<file path="config.mk">
export PLATFORM = ihp-sg13g2
export DESIGN_NAME = mem_data_arbiter
export DESIGN_NICKNAME = d
export VERILOG_FILES = /design/src/rtl/mem_data_arbiter.sv
export SDC_FILE = /design/constraint.sdc
export NUM_CORES = 1
export LEC_CHECK = 0
export ABC_AREA = 1
export BUFFER_PORTS_ARGS = -buffer_cell sg13g2_buf_2
export CAP_MARGIN = 20
export CORE_AREA = 18 18 182 185
export CTS_CLUSTER_SIZE = 6
export DETAILED_ROUTE_END_ITERATION = 12
export DIE_AREA = 0 0 200 203
export HOLD_SLACK_MARGIN = 0.02
export PLACE_DENSITY = 0.85
export REMOVE_ABC_BUFFERS = 1
export SLEW_MARGIN = 20
export SYNTH_ARGS = -nofsm -noshare
export SYNTH_HDL_FRONTEND = slang
export SYNTH_SLANG_ARGS = --single-unit
export TNS_END_PERCENT = 10
</file>
<file path="constraint.sdc">
create_clock -name CLK -period 3.18 [get_ports CLK]
set_input_delay 0.477 -clock CLK [delete_from_list [all_inputs] [get_ports CLK]]
set_output_delay 0.477 -clock CLK [all_outputs]
set_load 0.03 [all_outputs]
</file>
<file path="src/rtl/mem_data_arbiter.sv">
// Round-robin arbiter sharing the OTTER memory data port between
// the CPU load/store unit (A) and a loader/debug master (B).
module mem_data_arbiter #(
  parameter int unsigned       ADDR_W  = 32,
  parameter logic [ADDR_W-1:0] IO_BASE = 32'h11000000
) (
  input  logic              CLK,
  input  logic              RST_N,
  input  logic              A_REQ,
  input  logic [ADDR_W-1:0] A_ADDR,
  input  logic [31:0]       A_WDATA,
  input  logic              A_WE,
  input  logic [1:0]        A_SIZE,
  input  logic              A_SIGN,
  input  logic              B_REQ,
  input  logic [ADDR_W-1:0] B_ADDR,
  input  logic [31:0]       B_WDATA,
  input  logic              B_WE,
  input  logic [1:0]        B_SIZE,
  input  logic              B_SIGN,
  output logic              A_GNT,
  output logic              A_RVALID,
  output logic [31:0]       A_RDATA,
  output logic              A_ERR,
  output logic              B_GNT,
  output logic              B_RVALID,
  output logic [31:0]       B_RDATA,
  output logic              B_ERR,
  output logic              BUSY,
  output logic [ADDR_W-1:0] MEM_ADDR2,
  output logic [31:0]       MEM_DIN2,
  output logic              MEM_WRITE2,
  output logic              MEM_READ2,
  output logic [1:0]        MEM_SIZE,
  output logic              MEM_SIGN,
  input  logic [31:0]       MEM_DOUT2
);

  typedef enum logic [1:0] {
    S_IDLE,
    S_WR,
    S_RD,
    S_RESP
  } state_t;

  state_t            r_state;
  logic              r_last;
  logic              r_owner;
  logic [ADDR_W-1:0] r_addr;
  logic [31:0]       r_wdata;
  logic              r_we;
  logic [1:0]        r_size;
  logic              r_sign;
  logic              r_a_rvalid;
  logic              r_b_rvalid;
  logic              r_a_err;
  logic              r_b_err;
  logic [31:0]       r_a_rdata;
  logic [31:0]       r_b_rdata;

  logic              w_idle;
  logic              w_sel_b;
  logic              w_gnt_a;
  logic              w_gnt_b;
  logic [ADDR_W-1:0] w_addr;
  logic [31:0]       w_wdata;
  logic              w_we;
  logic [1:0]        w_size;
  logic              w_sign;
  logic              w_mis;
  logic              w_illegal;

  // r_last: 1 = B won last; B wins only when A is idle or A won last
  assign w_idle  = (r_state == S_IDLE) & RST_N;
  assign w_sel_b = B_REQ & (~A_REQ | ~r_last);
  assign w_gnt_a = w_idle & A_REQ & ~w_sel_b;
  assign w_gnt_b = w_idle & w_sel_b;

  assign w_addr  = w_sel_b ? B_ADDR  : A_ADDR;
  assign w_wdata = w_sel_b ? B_WDATA : A_WDATA;
  assign w_we    = w_sel_b ? B_WE    : A_WE;
  assign w_size  = w_sel_b ? B_SIZE  : A_SIZE;
  assign w_sign  = w_sel_b ? B_SIGN  : A_SIGN;

  // MMIO space takes any alignment
  assign w_mis =
    (w_size == 2'd3) |
    ((w_size == 2'd1) & w_addr[0]) |
    ((w_size == 2'd2) & (|w_addr[1:0]));
  assign w_illegal = (w_addr < IO_BASE) & w_mis;

  always_ff @(posedge CLK) begin
    if (!RST_N) begin
      r_state    <= S_IDLE;
      r_last     <= 1'b1;
      r_owner    <= 1'b0;
      r_addr     <= '0;
      r_wdata    <= '0;
      r_we       <= 1'b0;
      r_size     <= 2'd0;
      r_sign     <= 1'b0;
      r_a_rvalid <= 1'b0;
      r_b_rvalid <= 1'b0;
      r_a_err    <= 1'b0;
      r_b_err    <= 1'b0;
      r_a_rdata  <= '0;
      r_b_rdata  <= '0;
    end else begin
      r_a_rvalid <= 1'b0;
      r_b_rvalid <= 1'b0;
      r_a_err    <= 1'b0;
      r_b_err    <= 1'b0;
      unique case (r_state)
        S_IDLE: begin
          if (w_gnt_a | w_gnt_b) begin
            r_addr  <= w_addr;
            r_wdata <= w_wdata;
            r_we    <= w_we;
            r_size  <= w_size;
            r_sign  <= w_sign;
            r_owner <= w_sel_b;
            r_last  <= w_sel_b;
            if (w_illegal) begin
              if (w_sel_b) begin
                r_b_err <= 1'b1;
                if (!w_we) begin
                  r_b_rvalid <= 1'b1;
                  r_b_rdata  <= '0;
                end
              end else begin
                r_a_err <= 1'b1;
                if (!w_we) begin
                  r_a_rvalid <= 1'b1;
                  r_a_rdata  <= '0;
                end
              end
            end else begin
              r_state <= w_we ? S_WR : S_RD;
            end
          end
        end
        S_WR: r_state <= S_IDLE;
        S_RD: r_state <= S_RESP;
        S_RESP: begin
          r_state <= S_IDLE;
          if (r_owner) begin
            r_b_rdata  <= MEM_DOUT2;
            r_b_rvalid <= 1'b1;
          end else begin
            r_a_rdata  <= MEM_DOUT2;
            r_a_rvalid <= 1'b1;
          end
        end
        default: r_state <= S_IDLE;
      endcase
    end
  end

  assign A_GNT    = w_gnt_a;
  assign B_GNT    = w_gnt_b;
  assign A_RVALID = r_a_rvalid;
  assign B_RVALID = r_b_rvalid;
  assign A_RDATA  = r_a_rdata;
  assign B_RDATA  = r_b_rdata;
  assign A_ERR    = r_a_err;
  assign B_ERR    = r_b_err;
  assign BUSY     = (r_state != S_IDLE);

  // address/size/sign stay on the latch through RESP for memory slicing
  assign MEM_ADDR2  = r_addr;
  assign MEM_DIN2   = r_wdata;
  assign MEM_SIZE   = r_size;
  assign MEM_SIGN   = r_sign;
  assign MEM_WRITE2 = (r_state == S_WR);
  assign MEM_READ2  = (r_state == S_RD);

endmodule

</file>
<file path="ihp-sg13g2_excerpts/config.mk">
# From ihp-sg13g2/config.mk (excerpt)
# A value set with ?= is a default, which the design's own settings replace.
export DONT_USE_CELLS += \
sg13g2_lgcp_1 \
sg13g2_sighold \
sg13g2_slgcp_1 \
sg13g2_dfrbp_2
export MIN_ROUTING_LAYER    ?= Metal2
export MAX_ROUTING_LAYER    ?= Metal5
</file>
<file path="ihp-sg13g2_excerpts/tech.lef">
# From ihp-sg13g2/lef/sg13g2_tech.lef (excerpt)
LAYER Metal2
  TYPE ROUTING ;
  DIRECTION VERTICAL ;
  PITCH 0.48 ;
  WIDTH 0.20 ;
END Metal2
LAYER Metal3
  TYPE ROUTING ;
  DIRECTION HORIZONTAL ;
  PITCH 0.42 ;
  WIDTH 0.20 ;
END Metal3
LAYER Metal4
  TYPE ROUTING ;
  DIRECTION VERTICAL ;
  PITCH 0.48 ;
  WIDTH 0.20 ;
END Metal4
LAYER Metal5
  TYPE ROUTING ;
  DIRECTION HORIZONTAL ;
  PITCH 0.42 ;
  WIDTH 0.20 ;
END Metal5
# From ihp-sg13g2/lef/sg13g2_stdcell.lef (excerpt)
SITE CoreSite
  CLASS CORE ;
  SIZE 0.48 BY 3.78 ;
END CoreSite
</file>
<file path="ihp-sg13g2_excerpts/setRC.tcl">
# From ihp-sg13g2/setRC.tcl (excerpt)
# kohm/um and pF/um, for estimates until the routed wires are extracted.
set_layer_rc -layer Metal2 -resistance 2.53519E-03 -capacitance 1.69121E-04
set_layer_rc -layer Metal3 -resistance 1.54329E-03 -capacitance 1.82832E-04
set_layer_rc -layer Metal4 -resistance 6.31424E-04 -capacitance 1.66454E-04
set_layer_rc -layer Metal5 -resistance 6.84051E-04 -capacitance 8.57431E-05
set_wire_rc -signal -resistance 2.07259E-03 -capacitance 1.73072E-04
set_wire_rc -clock -resistance 2.48603E-03 -capacitance 1.44812E-04
</file>
<file path="ihp-sg13g2_excerpts/cells.lib">
/* Parts of the Liberty data used for synthesis and timing (excerpt, values as in the source). It
   holds, for a selection of cell families, the type with the most total area after synthesis of the
   first run. Some cells of the worst setup path after synthesis of the first run are included.
   Delay tables are given for some arcs of that path, cut to the rows and columns near its slews and
   loads. The other tables are samples, cut to their first index points. Everything else is left
   out. */
/* ihp-sg13g2/lib/sg13g2_stdcell_typ_1p20V_25C.lib */
library (sg13g2_stdcell_typ_1p20V_25C) {
  delay_model : table_lookup;
  capacitive_load_unit (1,pf);
  leakage_power_unit : "1pW";
  time_unit : "1ns";
  voltage_unit : "1V";
  nom_temperature : 25;
  nom_voltage : 1.2;
  operating_conditions (sg13g2_stdcell_typ_1p20V_25C) {
    process : 1;
    temperature : 25;
    voltage : 1.2;
  }
  power_lut_template (POWER_7x7ds1) {
    variable_1 : input_transition_time;
    variable_2 : total_output_net_capacitance;
  }
  lu_table_template (TIMING_DELAY_7x7ds1) {
    variable_1 : input_net_transition;
    variable_2 : total_output_net_capacitance;
  }
  power_lut_template (passive_POWER_7x1ds1) {
    variable_1 : input_transition_time;
  }
  cell (sg13g2_a21oi_1) {
    area : 9.072;
    cell_leakage_power : 114.477;
    pin (Y) {
      direction : "output";
      function : "!((A1*A2)+B1)";
    }
    pin (A1) {
      direction : "input";
      capacitance : 0.00301392;
    }
    pin (A2) {
      direction : "input";
      capacitance : 0.00304949;
    }
    pin (B1) {
      direction : "input";
      capacitance : 0.00287829;
    }
  }
  cell (sg13g2_buf_4) {
    area : 14.5152;
    pin (X) {
      direction : "output";
      function : "A";
      timing () {
        related_pin : "A";
        timing_sense : positive_unate;
        timing_type : combinational;
        cell_rise (TIMING_DELAY_7x7ds1) {
          index_1 ("0.0186, 0.0966");
          index_2 ("0.001, 0.0936");
          values ( \
            "0.0708627, 0.146472", \
            "0.112562, 0.189354" \
          );
        }
        cell_fall (TIMING_DELAY_7x7ds1) {
          index_1 ("0.0186, 0.0966");
          index_2 ("0.001, 0.0936");
          values ( \
            "0.0624446, 0.126646", \
            "0.0998451, 0.165055" \
          );
        }
      }
    }
    pin (A) {
      direction : "input";
      capacitance : 0.00370215;
    }
  }
  cell (sg13g2_dfrbpq_1) {
    area : 48.9888;
    cell_leakage_power : 510.516;
    pin (Q) {
      direction : "output";
      function : "IQ";
    }
    pin (CLK) {
      direction : "input";
      capacitance : 0.00276968;
      internal_power () {
        rise_power (passive_POWER_7x1ds1) {
          index_1 ("0.0186, 0.0966");
          values ( \
            "0.0110468, 0.0106605" \
          );
        }
      }
    }
    pin (D) {
      direction : "input";
      capacitance : 0.00141962;
    }
    pin (RESET_B) {
      direction : "input";
      capacitance : 0.00508666;
    }
    ff (IQ,IQN) {
      clear : "RESET_B'";
      clocked_on : "CLK";
      next_state : "D";
    }
  }
  cell (sg13g2_nand2_1) {
    area : 7.2576;
    cell_leakage_power : 81.2456;
    pin (Y) {
      direction : "output";
      function : "!(A*B)";
      timing () {
        related_pin : "A";
        timing_sense : negative_unate;
        timing_type : combinational;
        cell_rise (TIMING_DELAY_7x7ds1) {
          index_1 ("0.0186, 0.0966");
          index_2 ("0.001, 0.0234");
          values ( \
            "0.022718, 0.0868603", \
            "0.0437056, 0.129513" \
          );
        }
        cell_fall (TIMING_DELAY_7x7ds1) {
          index_1 ("0.0186, 0.0966");
          index_2 ("0.001, 0.0234, 0.039");
          values ( \
            "0.0301493, 0.124142, 0.187883", \
            "0.0529312, 0.165599, 0.230177" \
          );
        }
      }
      internal_power () {
        related_pin : "B";
        rise_power (POWER_7x7ds1) {
          index_1 ("0.0186, 0.0966");
          index_2 ("0.001, 0.0234");
          values ( \
            "0.00191815, 0.00206323", \
            "0.00176814, 0.00192937" \
          );
        }
      }
    }
    pin (A) {
      direction : "input";
      capacitance : 0.00288593;
    }
    pin (B) {
      direction : "input";
      capacitance : 0.00297812;
    }
  }
  cell (sg13g2_nand2_2) {
    area : 10.8864;
    pin (Y) {
      direction : "output";
      function : "!(A*B)";
      timing () {
        related_pin : "B";
        timing_sense : negative_unate;
        timing_type : combinational;
        cell_fall (TIMING_DELAY_7x7ds1) {
          index_1 ("0.0186, 0.0966");
          index_2 ("0.001, 0.0468");
          values ( \
            "0.0335398, 0.133185", \
            "0.0573555, 0.170153" \
          );
        }
      }
    }
    pin (A) {
      direction : "input";
      capacitance : 0.00559162;
    }
    pin (B) {
      direction : "input";
      capacitance : 0.00571313;
    }
  }
  cell (sg13g2_nand3_1) {
    area : 9.072;
    pin (Y) {
      direction : "output";
      function : "!(A*B*C)";
      timing () {
        related_pin : "A";
        timing_sense : negative_unate;
        timing_type : combinational;
        cell_fall (TIMING_DELAY_7x7ds1) {
          index_1 ("0.0186, 0.0966");
          index_2 ("0.001, 0.0234, 0.039");
          values ( \
            "0.0439296, 0.180243, 0.273306", \
            "0.0694206, 0.217081, 0.310674" \
          );
        }
      }
    }
    pin (A) {
      direction : "input";
      capacitance : 0.00287977;
    }
    pin (B) {
      direction : "input";
      capacitance : 0.00300949;
    }
    pin (C) {
      direction : "input";
      capacitance : 0.00297917;
    }
  }
  cell (sg13g2_nor2b_1) {
    area : 9.072;
    cell_leakage_power : 130.258;
    pin (Y) {
      direction : "output";
      function : "!(A+!B_N)";
      timing () {
        related_pin : "B_N";
        timing_sense : positive_unate;
        timing_type : combinational;
        cell_fall (TIMING_DELAY_7x7ds1) {
          index_1 ("0.0186, 0.0966, 0.174");
          index_2 ("0.001, 0.0234");
          values ( \
            "0.0589287, 0.112919", \
            "0.0923238, 0.147495", \
            "0.113054, 0.169206" \
          );
        }
      }
    }
    pin (A) {
      direction : "input";
      capacitance : 0.00292348;
    }
    pin (B_N) {
      direction : "input";
      capacitance : 0.00226593;
    }
  }
}
</file>
### Use of the excerpt's cells after synthesis of the first run

Cells by type
* dfrbpq_1: number 139, total area 6809.4 µm²
* nand2_1: number 184, total area 1335.4 µm²
* a21oi_1: number 126, total area 1143.1 µm²
* nor2b_1: number 123, total area 1115.9 µm²
* nand3_1: number 74, total area 671.3 µm²
* buf_4: number 6, total area 87.1 µm²
* nand2_2: number 5, total area 54.4 µm²
* other types (11): number 249, total area 1932.3 µm²
* total: number 906, total area 13149.0 µm²

### Worst setup path after synthesis of the first run, arc by arc

OpenSTA, ideal clock, no wires.

* kind: input-to-reg
* arrival at the input port: 0.4770 ns

Arc by arc
* buf_4: timing arc A to X, edge in and out rise to rise, input transition 0.0000 ns, fanout 6, load 0.0215 pF, arc delay 0.0776 ns
* nand2_2: timing arc B to Y, edge in and out rise to fall, input transition 0.0379 ns, fanout 5, load 0.0158 pF, arc delay 0.0726 ns
* buf_4: timing arc A to X, edge in and out fall to fall, input transition 0.0634 ns, fanout 10, load 0.0294 pF, arc delay 0.1038 ns
* nand2_1: timing arc A to Y, edge in and out fall to rise, input transition 0.0383 ns, fanout 1, load 0.0029 pF, arc delay 0.0340 ns
* nand2_1: timing arc A to Y, edge in and out rise to fall, input transition 0.0262 ns, fanout 2, load 0.0064 pF, arc delay 0.0552 ns
* nor2_1: timing arc A to Y, edge in and out fall to rise, input transition 0.0494 ns, fanout 1, load 0.0029 pF, arc delay 0.0627 ns
* nand3_1: timing arc A to Y, edge in and out rise to fall, input transition 0.0486 ns, fanout 1, load 0.0058 pF, arc delay 0.0842 ns
* nor2_2: timing arc A to Y, edge in and out fall to rise, input transition 0.0769 ns, fanout 4, load 0.0118 pF, arc delay 0.0915 ns
* nand3_1: timing arc A to Y, edge in and out rise to fall, input transition 0.0712 ns, fanout 1, load 0.0036 pF, arc delay 0.0775 ns
* buf_4: timing arc A to X, edge in and out fall to fall, input transition 0.0629 ns, fanout 7, load 0.0227 pF, arc delay 0.0989 ns
* nand2_2: timing arc A to Y, edge in and out fall to rise, input transition 0.0335 ns, fanout 5, load 0.0320 pF, arc delay 0.0719 ns
* buf_8: timing arc A to X, edge in and out rise to rise, input transition 0.0849 ns, fanout 10, load 0.0293 pF, arc delay 0.0992 ns
* nand2_1: timing arc A to Y, edge in and out rise to fall, input transition 0.0309 ns, fanout 1, load 0.0022 pF, arc delay 0.0391 ns
* nor2b_1: timing arc B_N to Y, edge in and out fall to fall, input transition 0.0288 ns, fanout 1, load 0.0014 pF, arc delay 0.0644 ns

* data arrival time: 1.5097 ns
* required time: 3.0625 ns
* setup slack: 1.5528 ns

==> impl_metrics.csv, run 1 <==
group,metric,value,unit
timing,drv_slew,0,
synth,synth_xor_area_share,0,%
die,coreArea,26600,sq um
synth,synth.avg_cell_area,14.5,sq um
worst_setup_path,cpLargestDelayFamily,"buffers and inverters",
worst_setup_path,required,3.42,ns
die,die_area,40600,sq um
clock_network,cts_tree,"built",
route,detail_route.iter0.violations,343,
hold_path,hp-class,"flip-flop to flip-flop",
synth,synth-main-ff-cell,"dfrbpq_1",
worst_setup_path,slowest_stage,"nand3_1",
synth,synth_top_cell_by_area,"dfrbpq_1",
die,boundaryPins,312,
placement,routabilityCongestion,0.640,
clock_network,path_clk_slew,0.02,ns
worst_setup_path,endpoint_kind,"flip-flop",
clock_network,cts_max_level,5,
finish,final_core_util,69.7,%
worst_setup_path,cp_max_fo,8,
clock_network,cts_hold_buf,0,
timing,finalCritPeriodShare,68.8,%
global_routing,grt-ovfl-total,0,
synth,synthTopCellsByCount,"nand2_1, dfrbpq_1, a21oi_1, nor2b_1, inv_1",
clock_network,cts.sinks,139,
timing,tightestPinTransition,0.297,ns
route,routed_wl,33.2,mm
route,ant_nets,0,
route,wl_per_cell,23.1,microns
finish,num_antenna_cells,0,
die,initial_utilization,49.4,%
clock_network,clockBufferDepth,3,
synth,synth_mux_area_share,0.138,%
timing,hold_viol_final,0,
synth,yosysWarnings,1,
placement,hpwl,27.3,mm
global_routing,grt_pass1_wl,49.9,mm
worst_setup_path,max_stage_delay,0.25,ns
finish,syn2layout_area_growth,41.0,%
clock_network,cts_inserted_buffers,49,
synth,synth.area.top_cells,"dfrbpq_1, nand2_1, a21oi_1",
synth,synth_cell_types,18,
global_routing,grt_usage,10.6,%
clock_network,clkLatencyLatePin,0.37,ns
worst_setup_path,worstSetupPathType,"flip-flop to flip-flop",
clock_network,cts_resized,0,
finish,nets,1601,
worst_setup_path,arrival,2.43,ns
timing,fmax,457,MHz
timing,setup_viol_count_final,0,
worst_setup_path,crit_path_cell_trace,"nand2_2, nand2_2, buf_1, buf_1, o21ai_1, nor2_1, nand2_1, nand2_2, nand3_1, buf_1, buf_1, buf_1, nand3_1, nand2_1, nor2b_1",
power,vdd_drop_max,2.43,mV
timing,skew,0.00734,ns
clock_network,cts_setup_buffers,0,
worst_setup_path,crit_top_cell,"buf_1",
finish,drive_gt1_share,25.5,%
global_routing,antenna_found_initial,0,
route,num_vias,7179,
synth,syn_area,13100,sq um
timing,rsz0062_at_grt,"no",
finish,nFillCells,1295,
global_routing,grt_max_degree,17,
outcome,failed_checks,"max-fanout violations",
synth,ys_ff_latch,139,
worst_setup_path,worst-path-buf-inv,5,
die,fp.dieH,203,microns
power,powerDensity,280,nW/um^2
synth,synth_cells,906,
synth,synthSimpleGateAreaFrac,25.4,%
synth,synth-compound-area-share,13.9,%
route,drc_errors,0,
timing,max_slew_margin,88.1,%
placement,io_buffer_count,311,
clock_network,cts_root_buf,"buf_8",
timing,fin_ws,0.992,ns
synth,synth_comb_area_leader,"simple AND/OR/NAND/NOR gates",
die,dieWidth,200,microns
timing,period_minus_slack,2.19,ns
power,p_leak,637,nW
worst_setup_path,cp-start-kind,"flip-flop",
timing,drv_fanout,1,
route,vias_per_cell,4.99,
die,num_rows,43,
synth,synth_top_area_share,51.8,%
global_routing,grt_pass1_vias,7445,
route,firstDrtPassIters,5,
job,maxCapViolCount,0,
outcome,outcome,"complete, but fails checks",
synth,yosysMostFrequentCell,"nand2_1",
die,nWellTaps,0,
synth,yosysSeqAreaShare,51.8,%
placement,place_ws,0.650,ns
[final timing paths]
kind	startpoint	endpoint	slack (ns)	depth (start not counted)
worst min register to register	MEM_ADDR2[26]	MEM_ADDR2[26]	0.29	2
worst max-delay path	r_last	A_RDATA[20]	0.99	15
worst max register to register	r_last	A_RDATA[20]	0.99	15
worst min-delay path	MEM_ADDR2[26]	MEM_ADDR2[26]	0.29	2
[cell usage in the layout (no fill, tap or decap), drive strengths merged]
master | Yosys | final
nor2b | 123 | 123
nand2 | 189 | 189
buf | 69 | 452
nand2b | 6 | 6
o21ai | 75 | 75
nor3 | 1 | 1
dfrbpq | 139 | 139
mux2 | 1 | 1
tiehi | 1 | 139
inv | 88 | 99
a21oi | 126 | 126
nor2 | 14 | 14
nand3 | 74 | 74
[through the flow]
stage | cells | hold slack (ns) | total power [mW] | setup TNS [ns] | cell area, sq um
global placement | 1378 | 0.277 | 3.06 | 0 | 17000
floorplan | 975 | 0.278 | 2.83 | -47.43 | 13500
finish | 1438 | 0.286 | 5.18 | 0 | 18500
global route | 1438 | 0.300 | 5.35 | 0 | 18500
CTS | 1438 | 0.288 | 5.20 | 0 | 18500
detailed placement | 1378 | 0.281 | 3.07 | 0 | 17000
[metal layers]
layer   global-route usage (%)  wire (microns)
Metal5                       0               8
Metal4                   0.128             796
Metal3                    18.3           16000
Metal2                    24.6           16300
[worst min-delay path, cell delays in order, from the launching register on]
cell and delay, ns:
dfrbpq_1 0.18, inv_1 0.03, a21oi_1 0.05
[report_power, final]
| group | switching [mW] | internal, mW |
|---|---|---|
| clock | 0.619 | 1.50 |
| combinational | 0.324 | 0.198 |
| sequential | 0.0392 | 2.50 |
[registers in the layout, indices dropped and copies added, names as in the netlist]
name	count
MEM_DIN2	32
MEM_SIZE	2
r_owner	1
B_RDATA	32
MEM_SIGN	1
r_last	1
A_RVALID	1
r_state	2
B_RVALID	1
B_ERR	1
MEM_ADDR2	32
A_ERR	1
A_RDATA	32
[area by class of cell]
class                      count  area [sq um]  area share (%)
timing repair buffer         403          3490            18.8
clock buffer                  49          1500            8.11
multi-input combinational    609          5190            28.0
inverter                      88           479            2.58
clock inverter                11          59.9           0.323
sequential                   139          6810            36.7
tie                          139          1010            5.44
[cells by family (layout without fill, tap and decap cells)]
| logic type | Yosys count | count (layout) |
|---|---|---|
| buffers and inverters | 157 | 551 |
| AND/OR/NAND/NOR | 407 | 407 |
| flip-flops | 139 | 139 |
| multiplexers | 1 | 1 |
| AO/OA/AOI/OAI | 201 | 201 |
| other | 1 | 139 |
(Power assumes the default switching activity.)
==> run 2: changes to the inputs <==
--- a/config.mk
+++ b/config.mk
@@ -8,12 +8,12 @@
 export ABC_AREA = 1
 export BUFFER_PORTS_ARGS = -buffer_cell sg13g2_buf_2
 export CAP_MARGIN = 20
-export CORE_AREA = 18 18 182 185
+export CORE_AREA = 18 18 189 192
 export CTS_CLUSTER_SIZE = 6
 export DETAILED_ROUTE_END_ITERATION = 12
-export DIE_AREA = 0 0 200 203
+export DIE_AREA = 0 0 207 210
 export HOLD_SLACK_MARGIN = 0.02
-export PLACE_DENSITY = 0.85
+export PLACE_DENSITY = 0.83
 export REMOVE_ABC_BUFFERS = 1
 export SLEW_MARGIN = 20
 export SYNTH_ARGS = -nofsm -noshare
==> constraint.sdc (replaced) <==
create_clock -name CLK -period 2 [get_ports CLK]
set_input_delay 0.3 -clock CLK [delete_from_list [all_inputs] [get_ports CLK]]
set_output_delay 0.3 -clock CLK [all_outputs]
set_load 0.03 [all_outputs]
==> run 2 against run 1 <==
  * Count of clock-buffer cells in the layout unchanged
  * Die area up 7.1%
  * Cell count grew 1.3%
  * Design area up 1.0%
  * Largest power group unchanged
  * Maximum frequency increased by 23%
  * The flow still finishes with violations (max-fanout violations)
  * Via count grew 1.9%
  * Setup slack lost 0.78 ns
  * Critical path depth fell by 4
  * Total power up 60%
  * Clock skew grew 0.0058 ns
==> impl_metrics.csv, run 2 (same netlist as run 1, synthesis figures left out) <==
group,metric,value,unit
global_routing,grt-ovfl-total,0,
worst_setup_path,cp_max_fo,8,
placement,hpwl,28.4,mm
global_routing,grt_max_degree,17,
route,routed_wl,34.8,mm
route,detail_route.iter0.violations,407,
finish,num_antenna_cells,0,
timing,rsz0062_at_grt,"no",
worst_setup_path,worstSetupPathType,"flip-flop to flip-flop",
hold_path,hp-class,"input pin to flip-flop",
finish,nets,1620,
clock_network,cts_root_buf,"buf_8",
route,drc_errors,0,
clock_network,cts_inserted_buffers,49,
clock_network,clockBufferDepth,3,
hold_path,hold_depth,3,
route,wl_per_cell,23.9,microns
clock_network,cts_tree,"built",
die,die_area,43500,sq um
clock_network,clkLatencyLatePin,0.37,ns
timing,timing.hold.ws,0.147,ns
timing,setup_viol_count_final,0,
worst_setup_path,reg2reg_from,"r_last",
clock_network,cts_max_level,5,
job,maxCapViolCount,0,
global_routing,grt_pass1_wl,52.5,mm
worst_setup_path,r2r_cells,11,
power,powerDensity,442,nW/um^2
worst_setup_path,cp-start-kind,"flip-flop",
route,ant_nets,0,
outcome,failed_checks,"max-fanout violations",
timing,finalCritPeriodShare,89.3,%
global_routing,grt_pass1_vias,7630,
die,fp.dieH,210,microns
worst_setup_path,crit_path_cell_trace,"nand2_2, nand2_2, buf_2, buf_1, buf_1, buf_1, buf_1, buf_1, nor2b_1, a21oi_1, a21oi_1",
clock_network,cts_setup_buffers,0,
die,nWellTaps,0,
timing,fmax,560,MHz
finish,final_common_cell,"buf_2",
finish,drive_gt1_share,26.1,%
worst_setup_path,slowest_stage,"dfrbpq_1",
timing,drv_slew,0,
finish,final_cell_mix,"buf_2, nand2_1, dfrbpq_1, tiehi, a21oi_1",
worst_setup_path,r2r_slack,0.21,ns
power,power,8.29,mW
worst_setup_path,arrival,2.03,ns
global_routing,antenna_found_initial,0,
worst_setup_path,required,2.24,ns
clock_network,path_clk_slew,0.03,ns
clock_network,cts.sinks,139,
timing,period_minus_slack,1.79,ns
die,coreArea,29000,sq um
timing,hold_viol_final,0,
finish,syn2layout_area_growth,42.5,%
hold_path,min_to,"MEM_DIN2[28]",
outcome,outcome,"complete, but fails checks",
placement,dp.cells,1397,
power,vdd_drop_max,7.47,mV
finish,nFillCells,1530,
placement,routabilityCongestion,0.643,
placement,io_buffer_count,311,
die,num_rows,45,
route,num_vias,7317,
timing,skew,0.0131,ns
finish,final_cell_count_no_fill,1457,
worst_setup_path,crit_top_cell,"buf_1",
timing,max_slew_margin,89.1,%
route,firstDrtPassIters,5,
die,boundaryPins,312,
clock_network,cts_hold_buf,0,
route,vias_per_cell,5.02,
die,initial_utilization,45.4,%
timing,drv_fanout,1,
timing,tightestPinTransition,0.272,ns
finish,final_core_util,64.6,%
hold_path,hp-start,"A_WDATA[28]",
die,dieWidth,207,microns
worst_setup_path,reg2reg_to,"MEM_DIN2[9]",
global_routing,grt_usage,10.5,%
worst_setup_path,endpoint_kind,"flip-flop",
worst_setup_path,max_stage_delay,0.20,ns
power,p_leak,771,nW
-- run 2: changes by cell type in the layout (fill, tap and decap cells not counted) --
cell     before  now
nand2_1     184  183
nand2_2       5    6
buf_4         0    5
buf_2       312  320
buf_1        91   97
-- run 2: cell type report --
class / count / area, sq um / area share, %
inverters: 88 / 479 / 2.56
repair buffers: 422 / 3680 / 19.6
tie cells: 139 / 1010 / 5.39
clock inverters: 11 / 59.9 / 0.320
multi-input cells: 609 / 5190 / 27.7
flip-flops and latches: 139 / 6810 / 36.4
clock buffers: 49 / 1500 / 8.03
-- run 2: routing by layer --
| metal | part of all wire, % | up-vias | track usage (%) | wire length, microns |
|---|---|---|---|---|
| Metal3 | 48 | 151 | 18.1 | 16800 |
| Metal2 | 49 | 3199 | 24.4 | 17100 |
| Metal5 | 0.15 | - | 0 | 53 |
| Metal1 | - | 3960 | - | - |
| Metal4 | 2.6 | 7 | 0 | 890 |
-- run 2: worst max-delay path by stage --
stage | slack [ns] | startpoint | cells past startpoint | to
2_1_floorplan | -1.99 | A_REQ | 9 | r_state[1]
5_1_grt | 0.01 | r_last | 13 | A_RDATA[22]
3_3_place_gp | 0.13 | A_REQ | 12 | MEM_DIN2[31]
6_report | 0.21 | r_last | 11 | MEM_DIN2[9]
3_5_place_dp | 0.04 | A_REQ | 14 | B_RDATA[28]
4_1_cts | 0.20 | r_last | 13 | B_RDATA[29]
-- run 2: what timing repair did --
action / in CTS / in global routing
resized for setup: 0 / 1
endpoints found under the setup margin: 0 / 4
hold endpoints to repair: 0 / 0
-- run 2: where the power goes --
group	total (mW)	switching [mW]	internal, mW
sequential	4.04	0.0641	3.98
clock	3.39	1.00	2.38
combinational	0.854	0.525	0.329
total	8.29	1.59	6.69
-- run 2: critical path, delay by kind of cell (launching register included) --
family | cells | cell delay (ns)
buffers and inverters | 6 | 1.03
AND/OR/NAND/NOR | 3 | 0.26
flip-flops | 1 | 0.20
AO/OA/AOI/OAI | 2 | 0.17
-- run 2: through the flow --
stage                     setup TNS, ns  cell area, sq um  setup WS (ns)
after global routing                  0             18700         0.0107
after global placement                0             17200          0.129
after CTS                             0             18700          0.195
final                                 0             18700          0.214
after detailed placement              0             17200         0.0357
after floorplan                 -182.27             13500          -1.99
==> run 3: changes to the inputs <==
--- a/config.mk
+++ b/config.mk
@@ -5,15 +5,14 @@
 export SDC_FILE = /design/constraint.sdc
 export NUM_CORES = 1
 export LEC_CHECK = 0
-export ABC_AREA = 1
 export BUFFER_PORTS_ARGS = -buffer_cell sg13g2_buf_2
 export CAP_MARGIN = 20
-export CORE_AREA = 18 18 189 192
+export CORE_AREA = 18 18 179 182
 export CTS_CLUSTER_SIZE = 6
 export DETAILED_ROUTE_END_ITERATION = 12
-export DIE_AREA = 0 0 207 210
+export DIE_AREA = 0 0 197 200
 export HOLD_SLACK_MARGIN = 0.02
-export PLACE_DENSITY = 0.83
+export PLACE_DENSITY = 0.86
 export REMOVE_ABC_BUFFERS = 1
 export SLEW_MARGIN = 20
 export SYNTH_ARGS = -nofsm -noshare
==> constraint.sdc (replaced) <==
create_clock -name CLK -period 2.3 [get_ports CLK]
set_input_delay 0.23 -clock CLK [delete_from_list [all_inputs] [get_ports CLK]]
set_output_delay 0.23 -clock CLK [all_outputs]
set_load 0.03 [all_outputs]
==> run 3 against run 2 <==
  * The run still ends with max-fanout violations unresolved
  * Non-clock buffer count is 44 lower
  * Total power fell by 11%
  * Flip-flop and latch count unchanged
  * Design area is 3.2% lower
  * Largest cell class unchanged
  * Critical path depth is 4 lower
  * Combinational power up 4.6%
  * Global-route usage grew 0.20 points
  * Synthesized cell count shrank 33%
  * Area after synthesis shrank 3.2%
  * Highest routed layer unchanged
  * Largest power group unchanged
==> impl_metrics.csv, run 3 <==
group,metric,value,unit
timing,fmax,611,MHz
die,nWellTaps,0,
worst_setup_path,cp-start-kind,"flip-flop",
worst_setup_path,worstSetupPathType,"flip-flop to flip-flop",
die,dieWidth,197,microns
finish,nets,1298,
global_routing,grt_max_degree,17,
route,drc_errors,0,
timing,drv_fanout,1,
placement,placed_cell_area,16600,sq um
clock_network,clockBufferDepth,3,
finish,final_cell_area,18100,sq um
finish,final_common_cell,"buf_2",
finish,nFillCells,1164,
timing,finalCritPeriodShare,71.1,%
route,firstDrtPassIters,4,
synth,synth.avg_cell_area,21.0,sq um
worst_setup_path,required,2.55,ns
timing,rsz0062_at_grt,"no",
synth,synth_cells,605,
timing,tightestPinTransition,0.375,ns
finish,syn2layout_area_growth,42.4,%
die,fp.dieH,200,microns
finish,num_antenna_cells,0,
die,die_area,39400,sq um
route,wl_per_cell,28.1,microns
route,wl_metal2,16.2,mm
clock_network,cts_resized,0,
timing,timing.hold.ws,0.0796,ns
finish,drive_gt1_share,35.6,%
placement,hpwl,25.6,mm
finish,final_cell_mix,"buf_2, mux2_1, dfrbpq_1, tiehi, and2_1",
route,wl_metal3,15.2,mm
placement,routabilityCongestion,0.582,
die,boundaryPins,312,
timing,fin_ws,0.665,ns
timing,period_minus_slack,1.64,ns
timing,setup_viol_count_final,0,
clock_network,clkLatencyLatePin,0.37,ns
global_routing,grt_pass1_wl,47.3,mm
timing,final.setup.tns,0,ns
hold_path,hp-class,"input pin to flip-flop",
clock_network,cts_tree,"built",
synth,synth_top_cell_by_area,"dfrbpq_1",
power,p_leak,647,nW
route,detail_route.iter0.violations,264,
worst_setup_path,reg2reg_to,"MEM_DIN2[9]",
clock_network,path_clk_slew,0.02,ns
route,num_vias,5824,
timing,drv_slew,0,
power,power,7.36,mW
synth,synth-main-ff-cell,"dfrbpq_1",
synth,syn_area,12700,sq um
die,num_rows,43,
worst_setup_path,cp_max_fo,8,
worst_setup_path,arrival,1.89,ns
global_routing,grt-ovfl-total,0,
synth,synthTopCellsByCount,"mux2_1, dfrbpq_1, and2_1, a22oi_1, nor2_2",
power,powerDensity,406,nW/um^2
worst_setup_path,reg2reg_from,"r_state[0]",
synth,synth_cell_types,28,
route,vias_per_cell,5.13,
timing,skew,0.00830,ns
worst_setup_path,r2r_cells,7,
outcome,failed_checks,"max-fanout violations",
clock_network,cts.sinks,139,
synth,yosysWarnings,1,
synth,yosysMostFrequentCell,"mux2_1",
job,maxCapViolCount,0,
global_routing,antenna_found_initial,0,
route,ant_nets,0,
global_routing,grtUsagemetal3,18.1,%
global_routing,gr-usage-metal2,25.6,%
synth,ys_ff_latch,139,
global_routing,top_usage_layer,"Metal2",
worst_setup_path,crit_end,"MEM_DIN2[9]",
die,initial_utilization,48.9,%
die,coreArea,26100,sq um
global_routing,grt_usage,10.7,%
timing,max_slew_margin,85.1,%
power,vdd_drop_max,4.46,mV
synth,synth_top_area_share,53.5,%
global_routing,grt_use_metal4,0,%
timing,hold_viol_final,0,
synth,yosysSeqAreaShare,53.5,%
worst_setup_path,cp-startpoint,"r_state[0]",
worst_setup_path,r2r_slack,0.66,ns
global_routing,grt_pass1_vias,6380,
outcome,outcome,"complete, but fails checks",
clock_network,cts_hold_buf,0,
route,wl_metal4,445,microns
clock_network,cts_root_buf,"buf_8",
synth,synth.area.top_cells,"dfrbpq_1, mux2_1, and2_1",
placement,io_buffer_count,311,
worst_setup_path,endpoint_kind,"flip-flop",
clock_network,cts_inserted_buffers,49,
clock_network,cts_setup_buffers,0,
placement,place_ws,0.587,ns
clock_network,cts_max_level,5,
route,routed_wl,31.9,mm
==> run 3: cell count changes after synthesis, sizes merged, moves of 26 or more <==
cell and delta:
a21oi -125, inv -81, o21ai -68, and2 +135, nor2 +26, nor2b -120, mux2 +165, nand2 -181
nand3 -72, a22oi +36
==> run 3: per-layer routing <==
layer	up-vias	part of all wire [%]
Metal2	2617	51
Metal3	99	48
Metal1	3106	-
Metal4	2	1.4
Metal5	-	0.044
==> run 3: kinds of logic (layout without fill, tap and decap cells) <==
kind of cell,count (synthesis),after routing,share of synthesized area (%)
buf+inv,53,445,4.15
simple gates,200,200,14.8
mux,166,166,23.7
compound gates,46,46,3.85
flops,139,139,53.5
other cells,1,139,0.0570
==> run 3: report_power, final <==
| part | total, mW | switching, mW | internal, mW |
|---|---|---|---|
| clock network | 2.96 | 0.887 | 2.07 |
| registers | 3.50 | 0.0486 | 3.46 |
| logic | 0.893 | 0.454 | 0.438 |
| total | 7.36 | 1.39 | 5.97 |
==> run 3: through the flow <==
step,util (%),cells
floorplan,-,697
global placement,63.6,1075
detailed placement,63.6,1075
CTS,69.6,1135
global route,69.6,1135
finish,69.6,1135
==> run 3: how the worst min path moves through the flow <==
stage                       start           to  slack [ns]  cells after the start
CTS                 MEM_DOUT2[11]  A_RDATA[11]        0.06                      3
floorplan                 r_owner      r_owner        0.29                      2
finish              MEM_DOUT2[11]  A_RDATA[11]        0.08                      3
detailed placement    A_RDATA[11]  A_RDATA[11]        0.31                      2
global placement      A_RDATA[11]  A_RDATA[11]        0.29                      2
global route        MEM_DOUT2[11]  A_RDATA[11]        0.06                      3
==> run 3: critical path, stage by stage, from the launching register on <==
cell      delay (ns)
dfrbpq_1        0.21
nor2_2          0.15
nand2_1         0.13
nor2_1          0.21
buf_1           0.25
buf_1           0.27
mux2_1          0.23
and2_1          0.08
==> run 3: area by class of cell <==
type	instances	area, sq um	share of cell area, %
sequential	139	6810	37.6
multi-input combinational	412	5390	29.7
timing repair buffer	378	3320	18.3
clock buffer	49	1500	8.30
tie	139	1010	5.56
clock inverter	11	59.9	0.330
inverter	7	43.5	0.240
